**config.mk**
```make
export PLATFORM = ihp-sg13g2
export DESIGN_NAME = mem_arbiter_flat
export DESIGN_NICKNAME = d
export VERILOG_FILES = /design/src/rtl/mem_arbiter_pkg.sv /design/src/rtl/mem_arbiter_if.sv /design/src/rtl/mem_arbiter_timeout_counter.sv /design/src/rtl/mem_arbiter.sv /design/src/flat_wrapper.sv
export SDC_FILE = /design/constraint.sdc
export NUM_CORES = 1
export LEC_CHECK = 0
export ABC_AREA = 1
export BUFFER_PORTS_ARGS = -buffer_cell sg13g2_buf_2
export CAP_MARGIN = 5
export CORE_ASPECT_RATIO = 1.75
export CORE_MARGIN = 22
export CORE_UTILIZATION = 54
export CTS_CLUSTER_SIZE = 5
export DETAILED_ROUTE_END_ITERATION = 10
export PLACE_DENSITY = 0.9
export SYNTH_ARGS = -nofsm -noshare
export SYNTH_HDL_FRONTEND = slang
export SYNTH_SLANG_ARGS = --single-unit
```
**constraint.sdc**
```tcl
create_clock -name CLK -period 1.3 [get_ports CLK]
set_input_delay 0.065 -clock CLK [delete_from_list [all_inputs] [get_ports CLK]]
set_output_delay 0.065 -clock CLK [all_outputs]
set_load 0.005 [all_outputs]
```
**src/rtl/mem_arbiter_pkg.sv**
```systemverilog
// Shared types and defaults for the instruction/data memory arbiter.
// RAM handshake state, arbiter FSM state and grant side encodings.
package mem_arbiter_pkg;

  localparam int unsigned ADDR_W_DEFAULT  = 32;
  localparam int unsigned DATA_W_DEFAULT  = 32;
  localparam int unsigned TIMEOUT_DEFAULT = 15;
  localparam logic [31:0] ERR_WORD_DEFAULT = 32'hBAD1_BAD1;

  typedef enum logic [1:0] {
    FREE   = 2'd0,
    BUSY   = 2'd1,
    ACCESS = 2'd2,
    ERROR  = 2'd3
  } ramstate_t;

  typedef enum logic [1:0] {
    IDLE   = 2'd0,
    I_WAIT = 2'd1,
    D_WAIT = 2'd2,
    DONE   = 2'd3
  } arb_state_t;

  typedef enum logic {
    INSTR = 1'b0,
    DATA  = 1'b1
  } grant_t;

endpackage

```
**src/rtl/mem_arbiter_if.sv**
```systemverilog
// Datapath request/response and single-port RAM signals seen by the arbiter.
// slave = arbiter view, master = datapath + RAM view.
interface mem_arbiter_if
  import mem_arbiter_pkg::*;
#(
  parameter int unsigned ADDR_W = ADDR_W_DEFAULT,
  parameter int unsigned DATA_W = DATA_W_DEFAULT
);

  logic              imemREN;
  logic [ADDR_W-1:0] imemaddr;
  logic              dmemREN;
  logic              dmemWEN;
  logic [ADDR_W-1:0] dmemaddr;
  logic [DATA_W-1:0] dmemstore;
  logic              ihit;
  logic [DATA_W-1:0] imemload;
  logic              dhit;
  logic [DATA_W-1:0] dmemload;
  logic              ramREN;
  logic              ramWEN;
  logic [ADDR_W-1:0] ramaddr;
  logic [DATA_W-1:0] ramstore;
  logic [DATA_W-1:0] ramload;
  ramstate_t         ramstate;
  logic              bus_err;

  modport slave (
    input  imemREN, imemaddr, dmemREN, dmemWEN, dmemaddr, dmemstore,
    input  ramload, ramstate,
    output ihit, imemload, dhit, dmemload,
    output ramREN, ramWEN, ramaddr, ramstore, bus_err
  );

  modport master (
    output imemREN, imemaddr, dmemREN, dmemWEN, dmemaddr, dmemstore,
    output ramload, ramstate,
    input  ihit, imemload, dhit, dmemload,
    input  ramREN, ramWEN, ramaddr, ramstore, bus_err
  );

endinterface

```
**src/rtl/mem_arbiter_timeout_counter.sv**
```systemverilog
// Saturating wait-cycle counter; expired_c flags the LIMIT-th enabled cycle.
module mem_arbiter_timeout_counter #(
  parameter int unsigned LIMIT = 15
) (
  input  logic clk,
  input  logic rst_n,
  input  logic clear,
  input  logic enable,
  output logic expired_c
);

  localparam int unsigned CNT_W = $clog2(LIMIT + 1);

  logic [CNT_W-1:0] count;

  always_ff @(posedge clk or negedge rst_n) begin
    if (!rst_n) begin
      count <= '0;
    end else if (clear) begin
      count <= '0;
    end else if (enable && (count != CNT_W'(LIMIT))) begin
      count <= count + CNT_W'(1);
    end
  end

  // True during the cycle whose increment would bring the count to LIMIT.
  assign expired_c = enable && (count >= CNT_W'(LIMIT - 1));

endmodule

```
**src/rtl/mem_arbiter.sv**
```systemverilog
// Serialises fetch and data requests onto a single-port variable-latency RAM.
// Data has priority; last_grant alternates grants under contention.
module mem_arbiter
  import mem_arbiter_pkg::*;
#(
  parameter int unsigned       ADDR_W   = ADDR_W_DEFAULT,
  parameter int unsigned       DATA_W   = DATA_W_DEFAULT,
  parameter int unsigned       TIMEOUT  = TIMEOUT_DEFAULT,
  parameter logic [DATA_W-1:0] ERR_WORD = DATA_W'(ERR_WORD_DEFAULT)
) (
  input logic          CLK,
  input logic          nRST,
  mem_arbiter_if.slave bus
);

  arb_state_t state;
  grant_t     last_grant;

  logic              d_req_c;
  logic              grant_d_c;
  logic              grant_i_c;
  logic              wait_c;
  logic              access_c;
  logic              fail_c;
  logic              end_c;
  logic              expired_c;
  logic [ADDR_W-1:0] grant_addr_c;
  logic [DATA_W-1:0] resp_c;

  // Data wins unless fetch is also pending and data had the previous grant.
  assign d_req_c      = bus.dmemREN | bus.dmemWEN;
  assign grant_d_c    = (state == IDLE) && d_req_c &&
                        (!bus.imemREN || (last_grant == INSTR));
  assign grant_i_c    = (state == IDLE) && !grant_d_c && bus.imemREN;
  assign grant_addr_c = grant_d_c ? bus.dmemaddr : bus.imemaddr;

  assign wait_c   = (state == I_WAIT) || (state == D_WAIT);
  assign access_c = (bus.ramstate == ACCESS);
  assign fail_c   = (bus.ramstate == ERROR) || expired_c;
  assign end_c    = wait_c && (access_c || fail_c);
  assign resp_c   = access_c ? bus.ramload : ERR_WORD;

  mem_arbiter_timeout_counter #(
    .LIMIT (TIMEOUT)
  ) u_timeout (
    .clk       (CLK),
    .rst_n     (nRST),
    .clear     (grant_d_c || grant_i_c),
    .enable    (wait_c),
    .expired_c (expired_c)
  );

  // Arbiter FSM with registered RAM strobes and completion pulses.
  always_ff @(posedge CLK or negedge nRST) begin
    if (!nRST) begin
      state        <= IDLE;
      last_grant   <= INSTR;
      bus.ihit     <= 1'b0;
      bus.dhit     <= 1'b0;
      bus.imemload <= '0;
      bus.dmemload <= '0;
      bus.ramREN   <= 1'b0;
      bus.ramWEN   <= 1'b0;
      bus.ramaddr  <= '0;
      bus.ramstore <= '0;
      bus.bus_err  <= 1'b0;
    end else begin
      bus.ihit <= 1'b0;
      bus.dhit <= 1'b0;
      case (state)
        IDLE: begin
          if (grant_d_c || grant_i_c) begin
            bus.ramaddr <= grant_addr_c;
          end
          if (grant_d_c) begin
            state        <= D_WAIT;
            last_grant   <= DATA;
            bus.ramstore <= bus.dmemstore;
            // A simultaneous load+store request is executed as a store.
            bus.ramWEN   <= bus.dmemWEN;
            bus.ramREN   <= bus.dmemREN && !bus.dmemWEN;
            if (bus.dmemREN && bus.dmemWEN) begin
              bus.bus_err <= 1'b1;
            end
          end else if (grant_i_c) begin
            state      <= I_WAIT;
            last_grant <= INSTR;
            bus.ramREN <= 1'b1;
            bus.ramWEN <= 1'b0;
          end
        end
        I_WAIT, D_WAIT: begin
          if (end_c) begin
            state      <= DONE;
            bus.ramREN <= 1'b0;
            bus.ramWEN <= 1'b0;
            if (!access_c) begin
              bus.bus_err <= 1'b1;
            end
            // Hit is dropped if the requester has withdrawn by completion.
            if (state == I_WAIT) begin
              bus.imemload <= resp_c;
              bus.ihit     <= bus.imemREN;
            end else begin
              bus.dmemload <= resp_c;
              bus.dhit     <= d_req_c;
            end
          end
        end
        DONE: begin
          state <= IDLE;
        end
        default: begin
          state <= IDLE;
        end
      endcase
    end
  end

endmodule

```
**src/flat_wrapper.sv**
```systemverilog
// flat-port wrapper written by rule: the top's interface ports become plain ports
module mem_arbiter_flat import mem_arbiter_pkg::*;
#(
  parameter int unsigned       ADDR_W   = ADDR_W_DEFAULT,
  parameter int unsigned       DATA_W   = DATA_W_DEFAULT,
  parameter int unsigned       TIMEOUT  = TIMEOUT_DEFAULT,
  parameter logic [DATA_W-1:0] ERR_WORD = DATA_W'(ERR_WORD_DEFAULT)
)
  (CLK, nRST, bus_imemREN, bus_imemaddr, bus_dmemREN, bus_dmemWEN, bus_dmemaddr, bus_dmemstore, bus_ramload, bus_ramstate, bus_ihit, bus_imemload, bus_dhit, bus_dmemload, bus_ramREN, bus_ramWEN, bus_ramaddr, bus_ramstore, bus_bus_err);
  mem_arbiter_if #(.ADDR_W(ADDR_W), .DATA_W(DATA_W)) bus_i ();
  input logic CLK;
  input logic nRST;
  input wire logic [$bits(bus_i.imemREN)-1:0] bus_imemREN;
  input wire logic [$bits(bus_i.imemaddr)-1:0] bus_imemaddr;
  input wire logic [$bits(bus_i.dmemREN)-1:0] bus_dmemREN;
  input wire logic [$bits(bus_i.dmemWEN)-1:0] bus_dmemWEN;
  input wire logic [$bits(bus_i.dmemaddr)-1:0] bus_dmemaddr;
  input wire logic [$bits(bus_i.dmemstore)-1:0] bus_dmemstore;
  input wire logic [$bits(bus_i.ramload)-1:0] bus_ramload;
  input wire logic [$bits(bus_i.ramstate)-1:0] bus_ramstate;
  output wire logic [$bits(bus_i.ihit)-1:0] bus_ihit;
  output wire logic [$bits(bus_i.imemload)-1:0] bus_imemload;
  output wire logic [$bits(bus_i.dhit)-1:0] bus_dhit;
  output wire logic [$bits(bus_i.dmemload)-1:0] bus_dmemload;
  output wire logic [$bits(bus_i.ramREN)-1:0] bus_ramREN;
  output wire logic [$bits(bus_i.ramWEN)-1:0] bus_ramWEN;
  output wire logic [$bits(bus_i.ramaddr)-1:0] bus_ramaddr;
  output wire logic [$bits(bus_i.ramstore)-1:0] bus_ramstore;
  output wire logic [$bits(bus_i.bus_err)-1:0] bus_bus_err;
  assign bus_i.imemREN = bus_imemREN;
  assign bus_i.imemaddr = bus_imemaddr;
  assign bus_i.dmemREN = bus_dmemREN;
  assign bus_i.dmemWEN = bus_dmemWEN;
  assign bus_i.dmemaddr = bus_dmemaddr;
  assign bus_i.dmemstore = bus_dmemstore;
  assign bus_i.ramload = bus_ramload;
  assign bus_i.ramstate = bus_ramstate;
  assign bus_ihit = bus_i.ihit;
  assign bus_imemload = bus_i.imemload;
  assign bus_dhit = bus_i.dhit;
  assign bus_dmemload = bus_i.dmemload;
  assign bus_ramREN = bus_i.ramREN;
  assign bus_ramWEN = bus_i.ramWEN;
  assign bus_ramaddr = bus_i.ramaddr;
  assign bus_ramstore = bus_i.ramstore;
  assign bus_bus_err = bus_i.bus_err;
  mem_arbiter #(.ADDR_W(ADDR_W), .DATA_W(DATA_W), .TIMEOUT(TIMEOUT), .ERR_WORD(ERR_WORD)) u_core (.CLK(CLK), .nRST(nRST), .bus(bus_i));
endmodule
```
## After elaboration in Yosys (flattened, before gate mapping)

Index checks and enable logic that the tools add are counted.

| word-level totals | value |
|---|---|
| bits in registers | 140 |
| bits in latches | 0 |
| bits in writable memories | 0 |
| memory bits (read-only) | 0 |
| bits of input ports | 135 |
| output and inout port bits | 133 |
| logic and storage cells | 85 |
| memories | 0 |

| operators by class | value |
|---|---|
| add/subtract/negate cells | 1 |
| multipliers | 0 |
| divide/modulo/power cells | 0 |
| magnitude comparators | 1 |
| eq/ne operators | 11 |
| shift-type cells | 0 |
| multiplexer cells | 27 |
| bitwise operators | 3 |
| reduce and logical (&&, ||, !) cells | 30 |

Operators by type and width:

| operator | number |
|---|---|
| $mux W32 | 2 |
| $mux W1 | 16 |
| $logic_and A1 B1 Y1 | 9 |
| $reduce_and A3 Y1 | 3 |
| $eq A2 B2 Y1 const B | 4 |
| $mux W4 | 2 |
| $reduce_and A2 Y1 | 4 |
| $mux W2 | 3 |
| $pmux W1 S2 | 3 |
| $pmux W2 S3 | 1 |
| $reduce_bool A2 Y1 | 3 |
| $logic_or A1 B1 Y1 | 5 |
| $reduce_and A5 Y1 | 1 |
| $add A4 B1 Y4 const B | 1 |
| $ge A4 B4 Y1 const B | 1 |
| $ne A2 B1 Y1 const B | 2 |
| $ne A2 B2 Y1 const B | 2 |
| $ne A4 B4 Y1 const B | 1 |
| $logic_not A1 Y1 | 3 |
| $ne A3 B1 Y1 const B | 1 |
| $eq A2 B1 Y1 const B | 1 |
| $logic_not A2 Y1 | 1 |
| $not A1 Y1 | 2 |
| $reduce_or A2 Y1 | 1 |
| $or A1 B1 Y1 | 1 |

## Logic depth before layout (Yosys ltp)

Gate-level depths: netlist (run 1).

| depth | value |
|---|---|
| word-level depth | 9 |
| gate-level depth with buffers | 9 |
| gate-level depth less buffers | 8 |

## By module

Synthesis (run 1) repeated with hierarchy kept, for this count alone.

| second synthesis, totals | value |
|---|---|
| cells, all modules | 663 |
| area, all modules | 11497.9 um2 |

By module, submodules not included:

| module | instances | cells each | area each (um2) | sequential area each (um2) |
|---|---|---|---|---|
| mem_arbiter | 1 | 636 | 11109.6 | 6662.5 |
| mem_arbiter_timeout_counter | 1 | 27 | 388.3 | 196.0 |

## Worst setup path after synthesis (run 1)

No wires, ideal clock.

| timing | value |
|---|---|
| path type | reg-to-reg |
| start | reg u_core.state[0] |
| end | reg, netlist name u_core.bus.ramstore[10] |
| setup time | 0.118 ns |
| arrival | 0.750 ns |
| required time | 1.182 ns |
| slack | 0.432 ns |
| stages on the path, launching flop included | 7 |
| path buffers | 3 |
| clock period less this slack | 0.868 ns |
| path through | dfrbpq_1 -> nor2_2 -> nand3_1 -> buf_4 -> buf_16 -> buf_8 -> mux2_1 |

| between the ends | value |
|---|---|
| word-level cells in the longest chain between the ends | 4 |

RTL lines:

| item | line | RTL |
|---|---|---|
| start, declared | mem_arbiter.sv:16 | `arb_state_t state;` |
| start signal, assigned | mem_arbiter.sv:56 | `state <= IDLE;` |
| start signal, assigned | mem_arbiter.sv:76 | `state <= D_WAIT;` |
| start signal, assigned | mem_arbiter.sv:86 | `state <= I_WAIT;` |
| $logic_not A2 Y1 * | mem_arbiter.sv:32, mem_arbiter.sv:70 |  |
| $logic_and A1 B1 Y1 (2 in a row) | mem_arbiter.sv:32 | `assign grant_d_c = (state == IDLE) && d_req_c &&` |
| $reduce_and A2 Y1 (no line) * | n/a |  |

Mark *: on every way between the ends. The rest lies on a longest branch, timed or not.
A chain may end at the register's enable or synchronous reset.

## Final worst setup path (run 1)

| timing | value |
|---|---|
| start | reg u_core.u_timeout.count[2] |
| end | reg, netlist name u_core.bus.imemload[3] |

| between the ends | value |
|---|---|
| word-level cells in the longest chain between the ends | 6 |

RTL lines:

| item | line | RTL |
|---|---|---|
| start, declared | mem_arbiter_timeout_counter.sv:14 | `logic [CNT_W-1:0] count;` |
| start signal, assigned | mem_arbiter_timeout_counter.sv:22 | `count <= count + CNT_W'(1);` |
| $ge A4 B4 Y1 | mem_arbiter_timeout_counter.sv:27 | `assign expired_c = enable && (count >= CNT_W'(LIMIT - 1));` |
| $logic_and A1 B1 Y1 | mem_arbiter_timeout_counter.sv:27 |  |
| $logic_or A1 B1 Y1 | mem_arbiter.sv:39 | `assign fail_c = (bus.ramstate == ERROR) \|\| expired_c;` |
| $logic_or A1 B1 Y1 | mem_arbiter.sv:40 | `assign end_c = wait_c && (access_c \|\| fail_c);` |
| $logic_and A1 B1 Y1 | mem_arbiter.sv:40 |  |
| $reduce_and A3 Y1 (no line) | n/a |  |

Every way passes these cells.

==> results of run 1 <==
==> synth_stat cells <==
cell type / instances
nor2b_1: 2
a21oi_1: 4
nand2b_1: 33
dfrbpq_1: 140
nand2_1: 172
buf_1: 2
mux2_1: 32
buf_16: 2
inv_2: 1
nand3_1: 41
o21ai_1: 65
a21o_1: 1
nor2_1: 24
nor2_2: 7
nand2_2: 31
buf_8: 9
buf_2: 3
inv_4: 2
buf_4: 19
inv_1: 42
xnor2_1: 1
xor2_1: 1
==> repair_timing <==
item                                   CTS  global route
hold buffers                           132             0
setup endpoints to repair                0             2
endpoints found under the hold margin  133             0
gates resized for setup                  0             2
==> cells in the final DEF, fill, tap and decap left out, drive strengths merged, types with 2 or more instances in the layout <==
cell type / synthesis / layout
buf: 35 / 399
a21oi: 4 / 4
o21ai: 65 / 65
nand2b: 33 / 33
mux2: 32 / 32
nor2: 31 / 31
dlygate4sd3: 0 / 132
nand2: 203 / 203
dfrbpq: 140 / 140
nor2b: 2 / 2
inv: 45 / 57
nand3: 41 / 41
==> kinds of logic after synthesis <==
logic type	count (synthesis)	share of synthesized area [%]
XOR/XNOR	2	0.252
buffers and inverters	80	7.63
multiplexers	32	5.04
AND/OR/NAND/NOR	310	21.9
AO/OA/AOI/OAI	70	5.55
flip-flops	140	59.6
==> where the power goes <==
part	total [mW]	internal, mW	switching, mW
logic	5.47	2.56	2.91
clock network	5.37	3.67	1.70
registers	9.56	8.69	0.864
total	20.4	14.9	5.47
==> worst reg2reg max path: stages, from the launching register on <==
cell,delay (ns)
dfrbpq_1,0.20
nand3_1,0.07
nand2_2,0.10
nand2_1,0.09
buf_2,0.14
buf_1,0.23
nand2_1,0.16
o21ai_1,0.07
==> flip-flops by register name, summed over array words and instances (netlist names), 2 cells and up <==
name	count
u_core.bus.dmemload	32
u_core.bus.imemload	32
u_core.bus.ramaddr	32
u_core.bus.ramstore	32
u_core.state	2
u_core.u_timeout.count	4
==> area by class of cell <==
cell class / instances / area share (%)
timing repair buffer: 482 / 29.7
multi-input combinational: 414 / 21.3
clock inverter: 12 / 0.368
clock buffer: 49 / 8.48
sequential: 140 / 38.7
inverter: 45 / 1.45
==> metal layers <==
metal | global-route usage [%] | vias up | part of all wire, %
Metal5 | 0 | - | 0.039
Metal4 | 1.53 | 10 | 7.5
Metal3 | 20.9 | 503 | 41
Metal2 | 41.0 | 3438 | 52
Metal1 | - | 3143 | -
==> worst paths after layout <==
path / startpoint / to / cells past startpoint
hold reg to reg: u_core.bus.bus_err / u_core.bus.bus_err / 2
max in group asynchronous: nRST / u_core.bus.ramstore[16] / 4
hold / removal: bus_ramstate[1] / u_core.state[1] / 6
setup reg to reg: u_core.u_timeout.count[2] / u_core.bus.imemload[3] / 7
min in group asynchronous: nRST / u_core.bus.dmemload[11] / 2
setup / recovery: u_core.u_timeout.count[2] / u_core.bus.imemload[3] / 7
==> metrics by stage <==
| stage | cells | utilization (%) | instance area (um^2) |
|---|---|---|---|
| 3_3_place_gp | 948 | 67.4 | 14000 |
| 5_1_grt | 1142 | 85.4 | 17700 |
| 2_1_floorplan | 634 | - | 11500 |
| 4_1_cts | 1142 | 85.4 | 17700 |
| 3_5_place_dp | 949 | 67.4 | 14000 |
| 6_report | 1142 | 85.4 | 17700 |
==> summary.md, run 1 <==
| Metric | Value |
|---|---|
| Die area | 36600 um^2 |
| Relative max-transition margin | 90.1% |
| Pwr/cell area | 1150 nW/um^2 |
| Starting Density | 55.4% |
| Reg area | 6860 um^2 |
| Drt first pass iters | 5 |
| HP Class | in2reg |
| DRC viols | 0 |
| CP arrival | 1.43 ns |
| Sink Count | 140 |
| Worst path slowest cell | buf_1 |
| Pwr Total | 20.4 mW |
| Ant diodes | 0 |
| CTS buffer count | 49 |
| Post-place setup slack | 0.165 ns |
| Top cell type by total area after synthesis | dfrbpq_1 |
| Worst hold slack | 0.0607 ns |
| Clock Skew | 0.00982 ns |
| Fill cells | 597 |
| Metal3 wire len | 16.7 mm |
| Pin count of the biggest net entering global routing | 17 |
| Worst-path clk slew | 0.03 ns |
| Slowest Stage Delay on Critical Path | 0.23 ns |
| Register-to-register path setup slack | 0.09 ns |
| Core footprint | 20800 um^2 |
| Number of synthesized register bits | 140 |
| Pins over their slew limit | 0 |
| Sequential-to-total area share from yosys stat | 59.6% |
| Max Clk Rate | 829 MHz |
| H-tree lvl count | 5 |
| Delay-heaviest family, CP | simple AND/OR/NAND/NOR gates |
| Metal4 Wirelength | 3.09 mm |
| Max-fanout violation count | 1 |
| Die width | 154 um |
| Max-Cap Viols | 0 |
| Clk buf depth | 3 |
| Final worst slack | 0.0942 ns |
| Dominant cells by area after synthesis | dfrbpq_1, nand2_1, o21ai_1 |
| Share of layout cells above drive strength 1 | 33.0% |
| Via count | 7094 |
| Wire length on Metal2 | 21.3 mm |
| Setup_tns | 0 ns |
| Post-synth top area share | 59.6% |
| Area of the multi-input gates | 3780 um^2 |
| Vert. Die Dim | 237 um |
| Routability cong. | 0.624 |
| Critical Path End Type | flip-flop |
| Worst EP required | 1.52 ns |
| Period utilization | 92.8% |
| Yosys warning total | 1 |
| Startpoint types | flip-flop |
| Crit-path max FO | 8 |
| Critical path type | reg2reg |
| Leakage power | 401 nW |
| Tapcell Cnt | 0 |
| Wire length of the first global-routing pass | 59.0 mm |
| Vias in the first global route | 6931 |
| Max VDD drop | 25.7 mV |
| Cell mode on critical path | nand2_1 |
| Avg WL per Cell | 36.0 um |
| Synthesized net count | 769 |
| Cells after Synth | 634 |
| Worst Path Buf+Inv | 2 |
| Post-route ant nets | 0 |
| Worst path cell trace | nand3_1, nand2_2, nand2_1, buf_2, buf_1, nand2_1, o21ai_1 |
| # IOs | 268 |
| Area growth from synthesis to layout | 54.1% |
| Routed wire length | 41.1 mm |
| Syn avg cell area | 18.2 um^2 |
| I/O Buffers | 267 |
| Fin. Hold Viols | 0 |
| Grt total ovfl | 0 |
| Setup violations, final | 0 |
| Final worst path period need | 1.21 ns |
| Hpwl dp | 23.4 mm |
| Clock root cell | buf_8 |
| All-Layer GR Usage | 15.2% |
| Initial antenna violation count | 0 |
| Distinct cells, synth | 22 |
| CTS tree | done |
| Starting DRC count in detailed routing | 749 |
| RSZ-0062 raised after global routing | no |
| Clk Latency, worst-skew pair | 0.37 ns |
| Nets | 1267 |
| Worst slew pin tran | 0.249 ns |
| Post-CTS setup buffer count | 0 |
| Via density | 6.21 |
| Row count | 50 |
| Synth Cell Area | 11500 um^2 |
| Status | finished with violations |
| Failing checks | fanout limit |
(Power assumes the default switching activity.)
==> run 2: changes to the inputs <==
CORE_UTILIZATION = 37   (was 54)
PLACE_DENSITY = 0.65   (was 0.9)
==> summary.md, run 2 (synthesis results as in run 1) <==
| Metric | Value |
|---|---|
| Status | finished with violations |
| Failing checks | fanout limit |
| WHS Endpoint | u_core.state[1] |
| Starting DRC count in detailed routing | 300 (-60%) |
| DRC viols | 0 (unchanged) |
| WHS Path Cells | 6 (unchanged) |
| Critical Path End Type | flip-flop |
| Clock Skew | 0.00916 ns (-0.000657 ns) |
| Area of the multi-input gates | 3770 um^2 (about the same) |
| Register-to-register path setup slack | 0.16 ns (+0.06 ns) |
| CP arrival | 1.39 ns (-0.04 ns) |
| Worst EP required | 1.55 ns (+0.03 ns) |
| Clock root cell | buf_8 |
| Grt total ovfl | 0 (unchanged) |
| Sink Count | 140 (unchanged) |
| Setup_tns | 0 ns (unchanged) |
| Crit-path max FO | 8 (unchanged) |
| Hpwl dp | 23.6 mm (+0.62%) |
| Max-Cap Viols | 0 (unchanged) |
| Nets | 1272 (+0.39%) |
| All-Layer GR Usage | 8.69% (-6.5 points) |
| Max VDD drop | 18.8 mV (-27%) |
| Relative max-transition margin | 88.1% (-2.0 points) |
| Pin count of the biggest net entering global routing | 17 (unchanged) |
| Switching Power | 4.72 mW (-14%) |
| Gate power share | 25.6% (-1.2 points) |
| Die area | 49200 um^2 (+34%) |
| Area post-placement | 14100 um^2 (+0.32%) |
| Starting Density | 37.5% (-18 points) |
| Reg2reg end | u_core.bus.ramstore[20] |
| Most frequent cells in the layout | buf_2, nand2_1, dfrbpq_1 |
| CTS hold repair buffers | 135 (+2.3%) |
| Ant diodes | 0 (unchanged) |
| Final worst path period need | 1.14 ns (-0.0635 ns) |
| Most common cell after layout, fill and taps aside | buf_2 |
| Worst-case reg-to-reg path depth | 5 (-2) |
| Final Cell Area | 17800 um^2 (+0.50%) |
| Core footprint | 30700 um^2 (+48%) |
| Sw frac | 24.0% (-2.8 points) |
| Pwr Total | 19.7 mW (-3.6%) |
| Avg WL per Cell | 28.0 um (-22%) |
| Final cell count without fillers | 1147 (+0.44%) |
| I/O Buffers | 267 (unchanged) |
| Clock power frac | 26.7% (+0.4 points) |
| Routability cong. | 0.610 (-2.4%) |
| Vias in the first global route | 6328 (-8.7%) |
| Hold_sp | bus_ramstate[1] |
| Startpoint types | flip-flop |
| Critical path type | reg2reg |
| RSZ-0062 raised after global routing | no |
| Fill cells | 1536 (+160%) |
| Tapcell Cnt | 0 (unchanged) |
| Via density | 5.21 (-16%) |
| Post-route ant nets | 0 (unchanged) |
| Share of layout cells above drive strength 1 | 33.7% (+0.64 points) |
| CTS tree | done |
| Worst-path clk slew | 0.02 ns (about the same) |
| H-tree lvl count | 5 (unchanged) |
| Clk Latency, worst-skew pair | 0.37 ns (about the same) |
| Pwr/cell area | 1100 nW/um^2 (-4.1%) |
| HP Class | in2reg |
| Leakage power | 978 nW (+140%) |
| # IOs | 268 (unchanged) |
| Clk buf depth | 3 (unchanged) |
| Fin. Hold Viols | 0 (unchanged) |
| CTS buffer count | 49 (unchanged) |
| Die width | 177 um (+15%) |
| Vert. Die Dim | 277 um (+17%) |
| Worst slew pin tran | 0.299 ns (+0.0502 ns) |
| Wire length of the first global-routing pass | 47.1 mm (-20%) |
| Drt first pass iters | 4 (-1) |
| Placed Cells | 951 (+0.21%) |
| Pins over their slew limit | 0 (unchanged) |
| Internal power | 14.9 mW (+0.15%) |
| Max Clk Rate | 875 MHz (+5.6%) |
| Launching point of the worst reg2reg path | u_core.state[1] |
| Period utilization | 87.9% (-4.9 points) |
| Setup violations, final | 0 (unchanged) |
| Resized Gates After CTS | 0 (unchanged) |
| Routed wire length | 32.1 mm (-22%) |
| Area growth from synthesis to layout | 54.9% |
| Reg area | 6860 um^2 (unchanged) |
| Max-fanout violation count | 1 (unchanged) |
| Via count | 5977 (-16%) |
| Row count | 61 (+22%) |
| Post-CTS setup buffer count | 0 (unchanged) |
| Initial antenna violation count | 0 (unchanged) |
| Share of power burned in registers | 47.7% (+0.8 points) |
==> run 2: worst max path at each step <==
stage                    startpoint                      end  slack, ns  cells past startpoint
detailed placement  u_core.state[1]  u_core.bus.ramstore[12]       0.16                      5
floorplan           u_core.state[0]  u_core.bus.ramstore[10]       0.43                      6
CTS                 u_core.state[0]  u_core.bus.ramstore[12]       0.16                      5
global route        u_core.state[0]    u_core.bus.ramaddr[6]       0.05                      7
global placement    u_core.state[0]   u_core.bus.ramstore[9]       0.22                      5
finish              u_core.state[1]  u_core.bus.ramstore[20]       0.16                      5
==> run 2: layout make-up <==
| cell class | count | area share (%) |
|---|---|---|
| repair buffers | 487 | 30.1 |
| clock inverters | 12 | 0.366 |
| clock buffers | 49 | 8.44 |
| multi-input cells | 414 | 21.2 |
| flip-flops and latches | 140 | 38.5 |
| inverters | 45 | 1.45 |
==> run 2: critical path: stages (launching register included) <==
cell	delay [ns]
dfrbpq_1	0.21
nor2_2	0.11
nand3_1	0.19
buf_4	0.16
buf_1	0.19
mux2_1	0.18
==> run 2: power groups by stage <==
stage	logic, mW	clock network, mW	registers, mW
after floorplan	2.52	0	9.34
after global placement	4.70	0	9.41
after detailed placement	4.79	0	9.40
after CTS	5.03	5.31	9.40
after global routing	5.52	5.54	9.56
final	5.02	5.25	9.39
==> run 2: metrics by stage <==
stage               setup WS (ns)  hold slack [ns]  util (%)
floorplan                   0.432            0.162         -
global route               0.0541           0.0832      58.2
finish                      0.158           0.0619      58.2
CTS                         0.162           0.0459      58.2
detailed placement          0.158            0.258      45.8
global placement            0.218            0.257      45.8
==> run 2: per-layer routing <==
layer	up-vias	wire [um]	GRT usage (%)
Metal1	3154	-	-
Metal5	-	0	0
Metal3	102	14500	13.8
Metal4	0	676	0.174
Metal2	2721	17000	21.6
==> run 3: changes to the inputs <==
CORE_UTILIZATION = 48   (was 37)
CTS_BUF_LIST = sg13g2_buf_8   (was default)
PLACE_DENSITY = 0.81   (was 0.65)
==> summary.md, run 3 (synthesis results as in run 1) <==
| Metric | Value |
|---|---|
| Status | finished with violations |
| Failing checks | fanout limit |
| Most frequent cells in the layout | buf_2, nand2_1, dfrbpq_1 |
| Share of power burned in registers | 50.3% (+2.6 points) |
| Worst slew pin tran | 0.251 ns (-0.0481 ns) |
| Clock power frac | 22.6% (-4.1 points) |
| Ant diodes | 0 (unchanged) |
| Nets | 1216 (-4.4%) |
| Worst hold slack | 0.00807 ns (-0.0539 ns) |
| Delay-heaviest family, CP | simple AND/OR/NAND/NOR gates |
| Max Clk Rate | 849 MHz (-3.1%) |
| Period utilization | 90.6% (+2.8 points) |
| Pins over their slew limit | 0 (unchanged) |
| Wire length on Metal2 | 17.3 mm (+2.1%) |
| Internal power | 14.0 mW (-6.6%) |
| # IOs | 268 (unchanged) |
| Max VDD drop | 18.6 mV (-1.1%) |
| Share of layout cells above drive strength 1 | 34.2% (+0.54 points) |
| Worst path cell trace | nand3_1, nand2_2, nand2_2, buf_2, buf_1, o21ai_1 |
| Metal3 wire len | 14.7 mm (+1.4%) |
| Most common cell after layout, fill and taps aside | buf_2 |
| Leakage power | 607 nW (-38%) |
| Relative max-transition margin | 90.0% (+1.9 points) |
| Top layer in use | Metal5 |
| Setup_tns | 0 ns (unchanged) |
| Pin count of the biggest net entering global routing | 17 (unchanged) |
| Worst-path clk slew | 0.03 ns (about the same) |
| Cell mode on critical path | nand2_2 |
| Final cell count without fillers | 1091 (-4.9%) |
| Switching Power | 4.85 mW (+2.6%) |
| Die area | 40100 um^2 (-19%) |
| Register-to-register path setup slack | 0.12 ns (-0.04 ns) |
| Worst-case reg-to-reg path depth | 6 (+1) |
| Wire length of the first global-routing pass | 48.7 mm (+3.3%) |
| All-Layer GR Usage | 11.1% (+2.4 points) |
| Crit-path max FO | 8 (unchanged) |
| Max-fanout violation count | 1 (unchanged) |
| Routability cong. | 0.626 (+2.8%) |
| Vias in the first global route | 6175 (-2.4%) |
| Hpwl dp | 23.6 mm (+0.21%) |
| WHS Path Cells | 3 (-3) |
| Worst path slowest cell | dfrbpq_1 |
| Hold_sp | bus_dmemREN |
| I/O Buffers | 267 (unchanged) |
| Drt first pass iters | 4 (unchanged) |
| Via density | 5.67 (+8.9%) |
| Clock Skew | 0.0109 ns (+0.00175 ns) |
| Area growth from synthesis to layout | 43.2% |
| Fill cells | 1055 (-31%) |
| Sw frac | 25.8% (+1.8 points) |
| Vert. Die Dim | 249 um (-10%) |
| Avg WL per Cell | 30.6 um (+9.3%) |
| Worst EP required | 1.44 ns (-0.11 ns) |
| Pwr/cell area | 1140 nW/um^2 (+3.5%) |
| Max-Cap Viols | 0 (unchanged) |
| Metal4 Wirelength | 1.40 mm (+110%) |
| Worst Path Buf+Inv | 2 (unchanged) |
| HP Class | in2reg |
| Reg2reg end | u_core.bus.imemload[10] |
| CTS tree | done |
| Sink Count | 140 (unchanged) |
| DRC viols | 0 (unchanged) |
| Critical path type | reg2reg |
| Row count | 54 (-11%) |
| WHS Endpoint | u_core.bus.dhit |
| Setup violations, final | 0 (unchanged) |
| Placed Cells | 958 (+0.74%) |
| Clock root cell | buf_8 |
| Final worst path period need | 1.18 ns (+0.0361 ns) |
| CTS buffer count | 49 (unchanged) |
| RSZ-0062 raised after global routing | no |
| Core footprint | 23800 um^2 (-22%) |
| Starting DRC count in detailed routing | 299 (-0.33%) |
| Grt total ovfl | 0 (unchanged) |
| Startpoint types | flip-flop |
| Post-route ant nets | 0 (unchanged) |
| Launching point of the worst reg2reg path | u_core.u_timeout.count[2] |
| Die width | 161 um (-9.2%) |
| Clk Latency, worst-skew pair | 0.30 ns (-0.07 ns) |
| Clk buf depth | 3 (unchanged) |
| H-tree lvl count | 5 (unchanged) |
| Fin. Hold Viols | 0 (unchanged) |
| Slowest Stage Delay on Critical Path | 0.21 ns (about the same) |
| CP arrival | 1.32 ns (-0.07 ns) |
| Starting Density | 48.3% (+11 points) |
| Routed wire length | 33.4 mm (+4.0%) |
| Pwr Total | 18.8 mW (-4.4%) |
| Via count | 6191 (+3.6%) |
| Critical Path End Type | flip-flop |
| Gate power share | 27.1% (+1.5 points) |
| Tapcell Cnt | 0 (unchanged) |
| Initial antenna violation count | 0 (unchanged) |
## run 3: cell count changes in the layout (fill, tap and decap cells not counted)
cell,before,now
buf_1,56,77
nand2_2,31,32
buf_4,8,3
dlygate4sd3_1,135,72
buf_16,16,0
nand2_1,172,171
buf_8,35,53
buf_2,286,275
## run 3: worst reg2reg max path, stage delays in order, from the launching register on
cell and delay [ns]:
dfrbpq_1 0.21, nand3_1 0.11, nand2_2 0.09, nand2_2 0.12, buf_2 0.15, buf_1 0.15
o21ai_1 0.19
## run 3: metrics by stage
stage,worst slack [ns],util [%],cell area (um^2)
global route,0.00873,69.2,16500
CTS,0.139,69.2,16500
finish,0.122,69.2,16500
detailed placement,0.173,59.1,14100
floorplan,0.432,-,11500
global placement,0.165,59.1,14100
## run 3: cell type report
type | count | area [um^2] | area share (%)
Inverter | 45 | 258 | 1.56
Multi-Input combinational cell | 414 | 3780 | 22.9
Clock buffer | 49 | 1160 | 7.01
Timing Repair Buffer | 431 | 4370 | 26.5
Sequential cell | 140 | 6860 | 41.6
Clock inverter | 12 | 65.3 | 0.396
## run 3: power groups by stage
stage	Clock, mW	Sequential, mW	Combinational [mW]
final	4.25	9.46	5.10
after global routing	4.48	9.59	5.59
after CTS	4.24	9.40	4.98
after detailed placement	0	9.41	4.82
after global placement	0	9.37	4.68
after floorplan	0	9.34	2.52
## run 3: timing repair
| item | 4_1_cts | 5_1_grt |
|---|---|---|
| endpoints found under the hold margin | 90 | 0 |
| hold buffers | 72 | 0 |
| setup buffers | 0 | 0 |
| endpoints found under the setup margin | 0 | 7 |
| resized for setup | 0 | 2 |
## run 3: worst max path at each step
| stage | start | to | depth (start not counted) |
|---|---|---|---|
| global route | u_core.u_timeout.count[3] | u_core.bus.imemload[10] | 6 |
| finish | u_core.u_timeout.count[2] | u_core.bus.imemload[10] | 6 |
| floorplan | u_core.state[0] | u_core.bus.ramstore[10] | 6 |
| detailed placement | u_core.u_timeout.count[3] | u_core.bus.imemload[8] | 6 |
| global placement | u_core.u_timeout.count[2] | u_core.bus.imemload[8] | 6 |
| CTS | u_core.u_timeout.count[2] | u_core.bus.imemload[9] | 6 |
## run 3: routing by layer
metal / vias to the layer above / track usage, %
Metal5: - / 0
Metal4: 2 / 0.286
Metal3: 236 / 16.8
Metal2: 2915 / 28.8
Metal1: 3038 / -
